### src/rtl/mem_ctrl_pkg.sv
// Shared definitions for the byte-serial memory controller: FSM states, access size codes,
// the default IO window base and the size-to-byte-count helper.
package mem_ctrl_pkg;

  typedef enum logic [1:0] {
    StIdle = 2'd0,
    StRd   = 2'd1,
    StWr   = 2'd2,
    StDone = 2'd3
  } state_e;

  localparam logic [1:0] SIZE_B = 2'd0;
  localparam logic [1:0] SIZE_H = 2'd1;
  localparam logic [1:0] SIZE_W = 2'd2;

  // IO window is selected by addr[17:16] == 2'b11.
  localparam logic [31:0] IO_BASE_DEFAULT = 32'h0003_0000;

  function automatic logic [2:0] size_bytes(input logic [1:0] size);
    logic [2:0] n;
    case (size)
      SIZE_B:  n = 3'd1;
      SIZE_H:  n = 3'd2;
      SIZE_W:  n = 3'd4;
      default: n = 3'd4;  // reserved encoding behaves as a word
    endcase
    return n;
  endfunction

endpackage

### src/rtl/mem_ctrl.sv
// Shares one 8-bit RAM port between instruction fetch and the MEM stage (MEM has priority).
// Define IO_STALL_EN to hold IO-window stores off while the UART FIFO reports full.
module mem_ctrl
  import mem_ctrl_pkg::*;
#(
`ifdef IO_STALL_EN
  parameter logic [31:0] IO_BASE = IO_BASE_DEFAULT,
`endif
  parameter int unsigned ADDR_W = 32
) (
  input  logic              clk,
  input  logic              rst,
  input  logic              rdy,
`ifdef IO_STALL_EN
  input  logic              io_buffer_full,
`endif
  input  logic              if_req,
  input  logic [ADDR_W-1:0] if_addr,
  output logic              if_done,
  output logic [31:0]       if_inst,
  input  logic              mem_req,
  input  logic              mem_we,
  input  logic [1:0]        mem_size,
  input  logic [ADDR_W-1:0] mem_addr,
  input  logic [31:0]       mem_wdata,
  output logic              mem_done,
  output logic [31:0]       mem_rdata,
  output logic              stall_req_mem,
  input  logic [7:0]        ram_din,
  output logic [7:0]        ram_dout,
  output logic [ADDR_W-1:0] ram_a,
  output logic              ram_wr
);

  state_e            state_q, state_d;
  logic [2:0]        cnt_q, cnt_d;
  logic [2:0]        n_q, n_d;
  logic              is_if_q, is_if_d;
  logic              we_q, we_d;
  logic [ADDR_W-1:0] base_q, base_d;
  logic [31:0]       wdata_q, wdata_d;
  logic [31:0]       buf_q, buf_d;
  logic [ADDR_W-1:0] ram_a_q, ram_a_d;
  logic [7:0]        ram_dout_q, ram_dout_d;
  logic              ram_wr_q, ram_wr_d;
  logic              if_done_q, if_done_d;
  logic              mem_done_q, mem_done_d;
  logic [31:0]       if_inst_q, if_inst_d;
  logic [31:0]       mem_rdata_q, mem_rdata_d;

  logic              io_block;
  logic              start;
  logic [2:0]        cnt_inc;
  logic [1:0]        lane;
  logic [31:0]       lane_buf;
  logic [ADDR_W-1:0] next_addr;

`ifdef IO_STALL_EN
  // A blocked IO store also blocks fetch so IO side effects stay in program order.
  assign io_block = mem_req & mem_we & (mem_addr[17:16] == IO_BASE[17:16]) & io_buffer_full;
`else
  assign io_block = 1'b0;
`endif

  always_comb begin
    state_d     = state_q;
    cnt_d       = cnt_q;
    n_d         = n_q;
    is_if_d     = is_if_q;
    we_d        = we_q;
    base_d      = base_q;
    wdata_d     = wdata_q;
    buf_d       = buf_q;
    ram_a_d     = ram_a_q;
    ram_dout_d  = ram_dout_q;
    ram_wr_d    = ram_wr_q;
    if_done_d   = 1'b0;
    mem_done_d  = 1'b0;
    if_inst_d   = if_inst_q;
    mem_rdata_d = mem_rdata_q;
    start       = 1'b0;

    cnt_inc   = cnt_q + 3'd1;
    next_addr = base_q + ADDR_W'(cnt_inc);
    // Byte returned now belongs to the address issued one cycle earlier.
    lane      = cnt_q[1:0] - 2'd1;
    lane_buf  = buf_q;
    lane_buf[{lane, 3'b000} +: 8] = ram_din;

    unique case (state_q)
      StIdle: begin
        if (mem_req && !io_block) begin
          start   = 1'b1;
          is_if_d = 1'b0;
          we_d    = mem_we;
          n_d     = size_bytes(mem_size);
          base_d  = mem_addr;
          wdata_d = mem_wdata;
        end else if (if_req && !io_block) begin
          start   = 1'b1;
          is_if_d = 1'b1;
          we_d    = 1'b0;
          n_d     = 3'd4;
          base_d  = if_addr;
        end
        if (start) begin
          cnt_d   = 3'd0;
          buf_d   = 32'd0;
          ram_a_d = base_d;
          if (we_d) begin
            ram_dout_d = mem_wdata[7:0];
            ram_wr_d   = 1'b1;
            state_d    = StWr;
          end else begin
            state_d = StRd;
          end
        end
      end
      StRd: begin
        if (is_if_q && !if_req) begin
          state_d = StIdle;
          cnt_d   = 3'd0;
        end else begin
          if (cnt_q != 3'd0) buf_d = lane_buf;
          if (cnt_q == n_q) begin
            state_d = StDone;
            cnt_d   = 3'd0;
            if (is_if_q) begin
              if_done_d = 1'b1;
              if_inst_d = lane_buf;
            end else begin
              mem_done_d  = 1'b1;
              mem_rdata_d = lane_buf;
            end
          end else begin
            cnt_d = cnt_inc;
            if (cnt_inc < n_q) ram_a_d = next_addr;
          end
        end
      end
      StWr: begin
        if (cnt_q == n_q - 3'd1) begin
          ram_wr_d   = 1'b0;
          mem_done_d = 1'b1;
          cnt_d      = 3'd0;
          state_d    = StDone;
        end else begin
          cnt_d      = cnt_inc;
          ram_a_d    = next_addr;
          ram_dout_d = wdata_q[{cnt_inc[1:0], 3'b000} +: 8];
        end
      end
      StDone: begin
        // First cycle carries the done pulse; the second lets the requester drop its request.
        if (!(if_done_q || mem_done_q)) state_d = StIdle;
      end
      default: state_d = StIdle;
    endcase
  end

  always_ff @(posedge clk) begin
    if (rst) begin
      state_q     <= StIdle;
      cnt_q       <= 3'd0;
      n_q         <= 3'd0;
      is_if_q     <= 1'b0;
      we_q        <= 1'b0;
      base_q      <= '0;
      wdata_q     <= 32'd0;
      buf_q       <= 32'd0;
      ram_a_q     <= '0;
      ram_dout_q  <= 8'd0;
      ram_wr_q    <= 1'b0;
      if_done_q   <= 1'b0;
      mem_done_q  <= 1'b0;
      if_inst_q   <= 32'd0;
      mem_rdata_q <= 32'd0;
    end else if (rdy) begin
      state_q     <= state_d;
      cnt_q       <= cnt_d;
      n_q         <= n_d;
      is_if_q     <= is_if_d;
      we_q        <= we_d;
      base_q      <= base_d;
      wdata_q     <= wdata_d;
      buf_q       <= buf_d;
      ram_a_q     <= ram_a_d;
      ram_dout_q  <= ram_dout_d;
      ram_wr_q    <= ram_wr_d;
      if_done_q   <= if_done_d;
      mem_done_q  <= mem_done_d;
      if_inst_q   <= if_inst_d;
      mem_rdata_q <= mem_rdata_d;
    end
  end

  assign ram_a         = ram_a_q;
  assign ram_dout      = ram_dout_q;
  assign ram_wr        = ram_wr_q;
  assign if_done       = if_done_q;
  assign if_inst       = if_inst_q;
  assign mem_done      = mem_done_q;
  assign mem_rdata     = mem_rdata_q;
  assign stall_req_mem = mem_req & ~mem_done_q;

endmodule

### config.mk
export PLATFORM = asap7
export DESIGN_NAME = mem_ctrl
export DESIGN_NICKNAME = d
export VERILOG_FILES = /design/src/rtl/mem_ctrl_pkg.sv /design/src/rtl/mem_ctrl.sv
export SDC_FILE = /design/constraint.sdc
export NUM_CORES = 1
export LEC_CHECK = 0
export BUFFER_PORTS_ARGS = -buffer_cell BUFx2_ASAP7_75t_R
export CAP_MARGIN = 20
export CORE_ASPECT_RATIO = 2
export CORE_MARGIN = 1
export CORE_UTILIZATION = 26
export CORNER = TC
export DETAILED_ROUTE_END_ITERATION = 10
export PLACE_DENSITY = 0.5
export SLEW_MARGIN = 20
export SYNTH_ARGS = -nofsm -noshare
export SYNTH_HDL_FRONTEND = slang
export SYNTH_SLANG_ARGS = --single-unit
### constraint.sdc
# times in ps, capacitances in fF
create_clock -name clk -period 744 [get_ports clk]
set_input_delay 186 -clock clk [delete_from_list [all_inputs] [get_ports clk]]
set_output_delay 186 -clock clk [all_outputs]
set_load 10 [all_outputs]
==> results of run 1 <==
final cells by class:
| type | instances | area, um^2 |
|---|---|---|
| Clock buffer | 19 | 5.03 |
| Clock inverter | 3 | 0.335 |
| Fill cell | 3174 | 476 |
| Inverter | 186 | 8.16 |
| Multi-Input combinational cell | 916 | 96.9 |
| Sequential cell | 213 | 62.1 |
| Tap cell | 272 | 7.93 |
| Timing Repair Buffer | 237 | 17.7 |
final timing paths:
kind	cells after the start	slack, ps	startpoint	end
setup / recovery	13	133	cnt_q[1]	ram_a[31]
hold reg to reg	1	60	ram_a[7]	ram_a[7]
hold / removal	1	60	ram_a[7]	ram_a[7]
setup reg to reg	13	133	cnt_q[1]	ram_a[31]
metal layers:
metal / wire, um / global-route usage, % / up-vias
M6: 0 / 0 / 0
M2: 2160 / 18.2 / 7323
M1: - / - / 5162
M5: 73 / 1.03 / 0
M3: 2000 / 12.3 / 566
M4: 399 / 1.71 / 56
M7: 0 / 0 / -
flip-flops by register name (all words and copies together) (netlist names), 3 cells and up:
| signal | count |
|---|---|
| if_inst | 32 |
| buf_q | 32 |
| n_q | 3 |
| ram_a | 32 |
| ram_dout | 8 |
| cnt_q | 3 |
| wdata_q | 32 |
| mem_rdata | 32 |
| base_q | 32 |
synthesized netlist by cell type, types with 23 or more instances:
master,instances,area [um^2]
DFFHQNx1,213,62.1
NAND2x1,104,9.10
AOI211x1,23,4.02
BUFx2,112,8.16
OA211x2,179,20.9
OR3x1,61,5.34
OR2x2,73,6.39
AO21x1,95,8.31
NOR2x1,76,6.65
OA21x2,56,5.72
AND2x2,87,7.61
INVx1,186,8.14
worst max-delay path: stages (launching register included):
cell	delay (ps)
DFFHQNx1	49
BUFx3	36
INVx1	20
AND2x2	60
NOR2x1	34
FAx1	65
INVx1	46
FAx1	42
INVx1	25
OR4x1	75
OR5x1	59
XOR2x2	36
AO21x1	17
OA211x2	25
report_power, final:
group          internal (mW)  switching (mW)  leakage [nW]
Sequential             0.386          0.0293          47.4
Combinational          0.118           0.179           123
Clock                  0.145           0.127          8.21
Total                  0.649           0.335           178
logic make-up after synthesis:
kind of cell / count (synthesis) / synth area share [%]
buffers and inverters: 307 / 9.78
and+or+nand+nor: 465 / 24.0
adders and majority gates: 2 / 0.232
DFF: 213 / 35.2
xor gates and xnor gates: 17 / 1.55
AOI/OAI and AO/OA: 432 / 29.2
stage by stage:
stage | cells | util (%) | setup slack [ps] | hold WS (ps)
after detailed placement | 1824 | 28.6 | 130 | 59.5
after floorplan | 1436 | - | 189 | 56.5
final | 1846 | 29.4 | 133 | 60.4
after global placement | 1824 | 28.6 | 136 | 58.4
after global routing | 1846 | 29.4 | 105 | 61.4
after CTS | 1846 | 29.4 | 128 | 59.8
==> out/results.tsv, run 1 <==
metric	value	unit
result of the run	finished, final reports clean	
final critical-path share of the clock period	82.2	%
standard-cell rows	136	
Critical Path End Type	flop	
core footprint	674	um^2
main flop type after synthesis	DFFHQNx1	
synthesized netlist net count	1550	
gate count after technology mapping	1436	
detailed placement HPWL	3220	um
clock root buffer	BUFx8	
wirelength, routed	4640	um
FF+latch count, synth	213	
Final setup violation count	0	
Setup crit start kind	flop	
horizontal extent of the die	20.4	um
final number of max-transition violations	0	
starting utilization of the core area	26.1	%
critical path type	reg2reg	
vias per std cell	7.10	
fin crit period	611	ps
instance area at placement	193	um^2
vias in the first global route	11700	
Max-Cap Viols	0	
gp weighted congestion	0.560	
Mapped Area	176	um^2
Total Power Consumption	0.984	mW
clock tree from TritonCTS	built	
Power Dens Cells	4970	mW/mm^2
setup repair after global routing missed its margin	false	
static leakage power	178	nW
Post-Syn Area per Cell	0.123	um^2
commonest non-fill, non-tap cells in the layout	BUFx2, DFFHQNx1, INVx1, OA211x2, NAND2x1	
number of gates resized after cts	0	
number of vias after detailed routing	13100	
commonest non-fill, non-tap cell in the layout	BUFx2	
clock transition at the registers of the reported paths	18	ps
drt drc	0	
fraction of final layout cells sized beyond drive strength 1	43.5	%
library cells used by synthesis	37	
synth warn	1	
top-level I/O count	220	
antenna fix cells	0	
total negative slack for setup checks	0	ps
Pre-Repair DR Iteration Count	4	
number of nets with antenna violations after routing	0	
Clock Skew	8.62	ps
Die Area	792	um^2
aggregate global routing overflow	0	
Port Buf Inserts	219	
proportion of register bits with asynchronous set or reset after synthesis	0	%
Fmax	1640	MHz
first-pass GRT wire length	6840	um
class of the tightest hold or removal check	reg2reg	
postcts setup bufs	0	
Slew @ Worst Pin	231	ps
critical path peak fanout	25	
1st-iter DRT viols	340	
sequential share of the synthesized area	35.2	%
hold violation count in the final report	0	
largest net degree at the start of global routing	67	
height of the die	38.8	um
required time worst endpoint	810	ps
number of clock sinks seen by CTS	213	
synthesis-to-finish area growth	12.4	%
number of buffers added by the clock tree synthesis step	13	
number of nets at the end of the flow	1681	
hold-fix buffer count after cts	0	
peak ir drop on the vdd network	0.00156	V
fin area	198	um^2
overall fraction of global-route tracks in use	6.78	%
CTS H-Tree Depth	1	
maximum count of clock buffers along a single path	3	
post-DR wirelength/cell	2.51	um
Skew-Pair Late Insertion Delay	84	ps
max_slew headroom	27.8	%
Data arrival, critical path	678	ps
(Power assumes the default switching activity.)
==> run 2, diff against run 1 <==
- ABC_AREA: unset -> 1
- clock period: 744 -> 590 ps (I/O delays scaled with it)
==> run 2 against run 1 <==
Effect of this change:
- cell area down 0.16%
- critical path type unchanged
- combinational power rose to 3.0 times the previous value
- cell count up 1.5%
- core utilization up 0.34 points
- first-iteration DRC count down 54%
==> out/results.tsv, run 2 <==
metric	value	unit
synth warn	1	
number of cells traversed by the worst hold path	1	
antenna fix cells	0	
core footprint	665	um^2
FF+latch count, synth	213	
final core occ	29.7	%
most used standard cells in the synthesized netlist	INVx1, DFFHQNx1, OA21x2	
peak ir drop on the vdd network	0.00208	V
gate count after technology mapping	1445	
total negative slack for setup checks	0	ps
drt drc	0	
post-synthesis xor/xnor area fraction	1.47	%
Pre-Repair DR Iteration Count	3	
number of nets at the end of the flow	1713	
horizontal extent of the die	20.3	um
first-pass GRT wire length	7330	um
clock root buffer	BUFx8	
height of the die	38.6	um
number of vias after detailed routing	12800	
sequential share of the synthesized area	35.6	%
static leakage power	169	nW
number of buffers added by the clock tree synthesis step	13	
maximum count of clock buffers along a single path	3	
Bufs and invs on worst path	3	
delay-heaviest family, CP	buffers and inverters	
commonest non-fill, non-tap cells in the layout	INVx1, BUFx2, DFFHQNx1, OA21x2, AO21x1	
cell type with the largest total area after synthesis	DFFHQNx1	
fraction of the mapped netlist area in adder cells	0.234	%
final number of max-transition violations	0	
proportion of netlist area held by the largest area contributor	35.6	%
Data arrival, critical path	573	ps
Setup crit start kind	flop	
overall fraction of global-route tracks in use	7.56	%
1st-iter DRT viols	155	
setup repair after global routing missed its margin	false	
synthesis-to-finish area growth	13.3	%
library cells used by synthesis	32	
required time worst endpoint	658	ps
Critical Path End Type	flop	
simple-gate share of the synthesized area	14.0	%
final critical-path share of the clock period	85.6	%
critical path type	reg2reg	
number of nets with antenna violations after routing	0	
gp weighted congestion	0.540	
Power Dens Cells	9580	mW/mm^2
main flop type after synthesis	DFFHQNx1	
fin crit period	505	ps
Max stage delay on crit path	94	ps
aggregate global routing overflow	0	
dominant cells by area after synthesis	DFFHQNx1, OA21x2, AOI21x1	
Port Buf Inserts	219	
Critical Path Stages	8	
library cell with the highest instance count after synthesis	INVx1	
vias per std cell	6.85	
starting utilization of the core area	26.2	%
commonest non-fill, non-tap cell in the layout	INVx1	
max_slew headroom	37.0	%
total of fill cells in the finished design	3183	
Slew @ Worst Pin	202	ps
clock tree from TritonCTS	built	
smallest hold slack	52.4	ps
origin of the worst min-delay path	mem_rdata[7]	
CTS H-Tree Depth	1	
Skew-Pair Late Insertion Delay	82	ps
post-DR wirelength/cell	2.68	um
vias in the first global route	12200	
top-level I/O count	220	
launch point of the worst reg-to-reg path	state_q[0]	
Most Frequent Cell on Critical Path	INVx1	
wirelength, routed	5020	um
complex-gate fraction of the synthesized area	38.0	%
Setup crit start	state_q[0]	
clock transition at the registers of the reported paths	19	ps
Max-Cap Viols	0	
synthesized netlist net count	1559	
Post-Syn Area per Cell	0.121	um^2
class of the tightest hold or removal check	reg2reg	
series of cell instances along the critical path	INVx1 -> NOR2x1 -> INVx1 -> OAI21x1 -> NOR2x2 -> BUFx3 -> OA21x2 -> AOI21x1	
Die Area	785	um^2
fraction of final layout cells sized beyond drive strength 1	35.7	%
Mapped Area	175	um^2
Clock Skew	7.30	ps
Final setup violation count	0	
result of the run	finished, final reports clean	
Fmax	1980	MHz
hold-fix buffer count after cts	0	
proportion of register bits with asynchronous set or reset after synthesis	0	%
detailed placement HPWL	3820	um
dominant combinational cell family by area after synthesis	compound AO/OA/AOI/OAI gates	
number of gates resized after cts	0	
largest net degree at the start of global routing	93	
standard-cell rows	135	
critical path peak fanout	27	
hold violation count in the final report	0	
postcts setup bufs	0	
number of clock sinks seen by CTS	213	
count of cells along the worst register-to-register path	8	
slowest library cell on the worst path	OAI21x1	
[run 2: cell families (layout without fill, tap and decap cells)]
logic type	count (synthesis)	count (layout)
xor gates and xnor gates	16	16
and+or+nand+nor	259	259
adders and majority gates	2	2
AOI/OAI and AO/OA	615	615
DFF	213	213
buffers and inverters	340	499
[run 2: layer usage]
layer | part of all wire (%) | routed length, um | vias to the layer above | GRT usage (%)
M2 | 36 | 1820 | 7087 | 15.3
M6 | 0 | 0 | 0 | 0
M1 | - | - | 5085 | -
M7 | 0 | 0 | - | 0
M5 | 3.5 | 177 | 0 | 1.96
M4 | 6.2 | 310 | 102 | 1.47
M3 | 54 | 2710 | 564 | 17.6
[run 2: final timing paths]
kind,endpoint,slack (ps)
worst max register to register,ram_a[10],85
worst min-delay path,mem_rdata[7],52
worst max-delay path,ram_a[10],85
worst min register to register,mem_rdata[7],52
[run 2: cell type report]
class / count / area, um^2 / area share (%)
Multi-Input combinational cell: 892 / 93.7 / 47.4
Sequential cell: 213 / 62.1 / 31.4
Clock buffer: 16 / 4.45 / 2.25
Tap cell: 270 / 7.87 / 3.98
Timing Repair Buffer: 240 / 18.1 / 9.13
Clock inverter: 4 / 0.919 / 0.464
Inverter: 239 / 10.7 / 5.39
[run 2: power breakdown]
part | internal (mW) | switching [mW] | leakage [nW]
Combinational | 0.321 | 0.579 | 114
Sequential | 0.594 | 0.0690 | 47.5
Clock | 0.166 | 0.165 | 7.57
Total | 1.08 | 0.813 | 169
[run 2: through the flow]
stage          instances  setup WS, ps  total power, mW  cell area (um^2)
2_1_floorplan       1445           158             1.45               175
3_3_place_gp        1854          88.6             1.58               192
3_5_place_dp        1854          81.7             1.59               192
4_1_cts             1874          88.6             1.91               198
5_1_grt             1874          68.3             1.96               198
6_report            1874          85.2             1.89               198
==> run 3, diff against run 2 <==
--- a/config.mk
+++ b/config.mk
@@ -9,4 +9,6 @@
 export BUFFER_PORTS_ARGS = -buffer_cell BUFx2_ASAP7_75t_R
 export CAP_MARGIN = 20
+export CELL_PAD_IN_SITES_DETAIL_PLACEMENT = 2
+export CELL_PAD_IN_SITES_GLOBAL_PLACEMENT = 2
 export CORE_ASPECT_RATIO = 2
 export CORE_MARGIN = 1
@@ -14,5 +16,6 @@
 export CORNER = TC
 export DETAILED_ROUTE_END_ITERATION = 10
-export PLACE_DENSITY = 0.5
+export PLACE_DENSITY = 0.67
+export SKIP_LAST_GASP = 1
 export SLEW_MARGIN = 20
 export SYNTH_ARGS = -nofsm -noshare
==> constraint.sdc (replaced) <==
# times in ps, capacitances in fF
create_clock -name clk -period 590 [get_ports clk]
set_input_delay 147.5 -clock clk [delete_from_list [all_inputs] [get_ports clk]]
set_output_delay 147.5 -clock clk [all_outputs]
set_load 2 [all_outputs]
==> run 3 against run 2 <==
Effect of this change:
- register-to-register slack gained 13 ps
- core utilization fell by 0.068 points
- first-iteration DRC count down 17%
- critical path type unchanged
- highest routed layer unchanged
==> out/results.tsv, run 3 (synthesis results as in run 2) <==
metric	value	unit
result of the run	finished, final reports clean	
series of cell instances along the critical path	INVx1 -> NOR2x1 -> INVx1 -> OAI21x1 -> NOR2x2 -> INVx3 -> NOR2x1 -> NOR2x1	
launch point of the worst reg-to-reg path	state_q[0]	
postcts setup bufs	0	
CTS H-Tree Depth	1	
height of the die	38.6	um
Power Dens Cells	8940	mW/mm^2
number of buffers added by the clock tree synthesis step	13	
required time worst endpoint	657	ps
sequential fraction of design power	37.6	%
largest net degree at the start of global routing	94	
clock root buffer	BUFx8	
switching power	0.699	mW
maximum count of clock buffers along a single path	3	
class of the tightest hold or removal check	reg2reg	
horizontal extent of the die	20.3	um
hold-fix buffer count after cts	0	
final number of max-transition violations	0	
number of clock sinks seen by CTS	213	
Internal Pwr Total	1.07	mW
total negative slack for setup checks	0	ps
Max stage delay on crit path	91	ps
number of nets with antenna violations after routing	0	
Most Frequent Cell on Critical Path	NOR2x1	
wirelength, routed	5320	um
slowest library cell on the worst path	OAI21x1	
commonest non-fill, non-tap cell in the layout	INVx1	
proportion of total power due to net switching	39.6	%
number of gates resized after cts	0	
hold violation count in the final report	0	
clock tree from TritonCTS	built	
antenna fix cells	0	
core footprint	665	um^2
fin crit period	492	ps
commonest non-fill, non-tap cells in the layout	INVx1, BUFx2, DFFHQNx1, OA21x2, AO21x1	
pre-CTS WS	64.6	ps
synthesis-to-finish area growth	13.1	%
standard-cell rows	135	
max_slew headroom	33.7	%
fraction of final layout cells sized beyond drive strength 1	35.8	%
Max-Cap Viols	0	
Combinational Power Share	44.7	%
first-pass GRT wire length	7810	um
peak ir drop on the vdd network	0.00279	V
total of fill cells in the finished design	3658	
final critical-path share of the clock period	83.4	%
post-DR wirelength/cell	2.83	um
Slew @ Worst Pin	212	ps
final critical-path setup slack	97.8	ps
Clock Skew	8.00	ps
Skew-Pair Late Insertion Delay	83	ps
Critical Path End Type	flop	
1st-iter DRT viols	128	
vias in the first global route	13100	
starting utilization of the core area	26.2	%
clock transition at the registers of the reported paths	20	ps
Data arrival, critical path	559	ps
Setup crit start kind	flop	
aggregate global routing overflow	0	
top-level I/O count	220	
overall fraction of global-route tracks in use	8.10	%
Final setup violation count	0	
final core occ	29.7	%
static leakage power	168	nW
Fmax	2030	MHz
origin of the worst min-delay path	if_inst[9]	
number of nets at the end of the flow	1716	
vias per std cell	6.83	
detailed placement HPWL	4060	um
gp weighted congestion	0.538	
Total Power Consumption	1.76	mW
Port Buf Inserts	219	
critical path peak fanout	30	
Die Area	785	um^2
Pre-Repair DR Iteration Count	3	
setup repair after global routing missed its margin	false	
drt drc	0	
Setup crit start	state_q[0]	
critical path type	reg2reg	
number of vias after detailed routing	12800	
clock power share	17.7	%
==> run 3: changes by cell type in the layout (fill, tap and decap cells not counted) <==
cell          delta
BUFx3            +5
BUFx6f           -2
INVx3            +1
INVx8            -1
CKINVDCx5p33     -1
INVx6            +2
BUFx24           -1
==> run 3: final timing paths <==
path	to	slack, ps	cells past startpoint
worst max register to register	ram_a[5]	98	8
worst max-delay path	ram_a[5]	98	8
worst min register to register	if_inst[9]	52	1
worst min-delay path	if_inst[9]	52	1
==> run 3: layout make-up <==
type / instances / area, um^2 / share of cell area (%)
Sequential cell: 213 / 62.1 / 31.5
Inverter: 239 / 10.7 / 5.40
Clock buffer: 15 / 4.01 / 2.03
Clock inverter: 5 / 0.758 / 0.384
Timing Repair Buffer: 243 / 18.2 / 9.22
Multi-Input combinational cell: 892 / 93.7 / 47.5
Tap cell: 270 / 7.87 / 3.99
==> run 3: through the flow <==
step	hold WS, ps	instance area [um^2]	cells
2_1_floorplan	51.4	175	1445
3_3_place_gp	52.7	193	1857
3_5_place_dp	53.1	193	1857
4_1_cts	53.0	197	1877
5_1_grt	54.3	197	1877
6_report	52.1	197	1877
==> run 3: power by group through the flow <==
stage,Sequential [mW],Combinational (mW),Clock [mW]
floorplan,0.664,0.661,0
finish,0.664,0.788,0.312
global route,0.669,0.835,0.332
detailed placement,0.682,0.797,0
global placement,0.681,0.789,0
CTS,0.666,0.800,0.320
==> run 3: metal layers <==
layer  GRT usage, %  up-vias  wire length [um]
M4             1.49       97               261
M5             1.65        0               135
M2             15.7     7176              1940
M1                -     5091                 -
M6                0        0                 0
M7                0        -                 0
M3             19.8      452              2980
==> run 3: critical path, delay by kind of cell (launching register included) <==
kind / cells / cell delay (ps)
flops: 1 / 72
buf+inv: 3 / 164
compound gates: 1 / 91
simple gates: 4 / 138
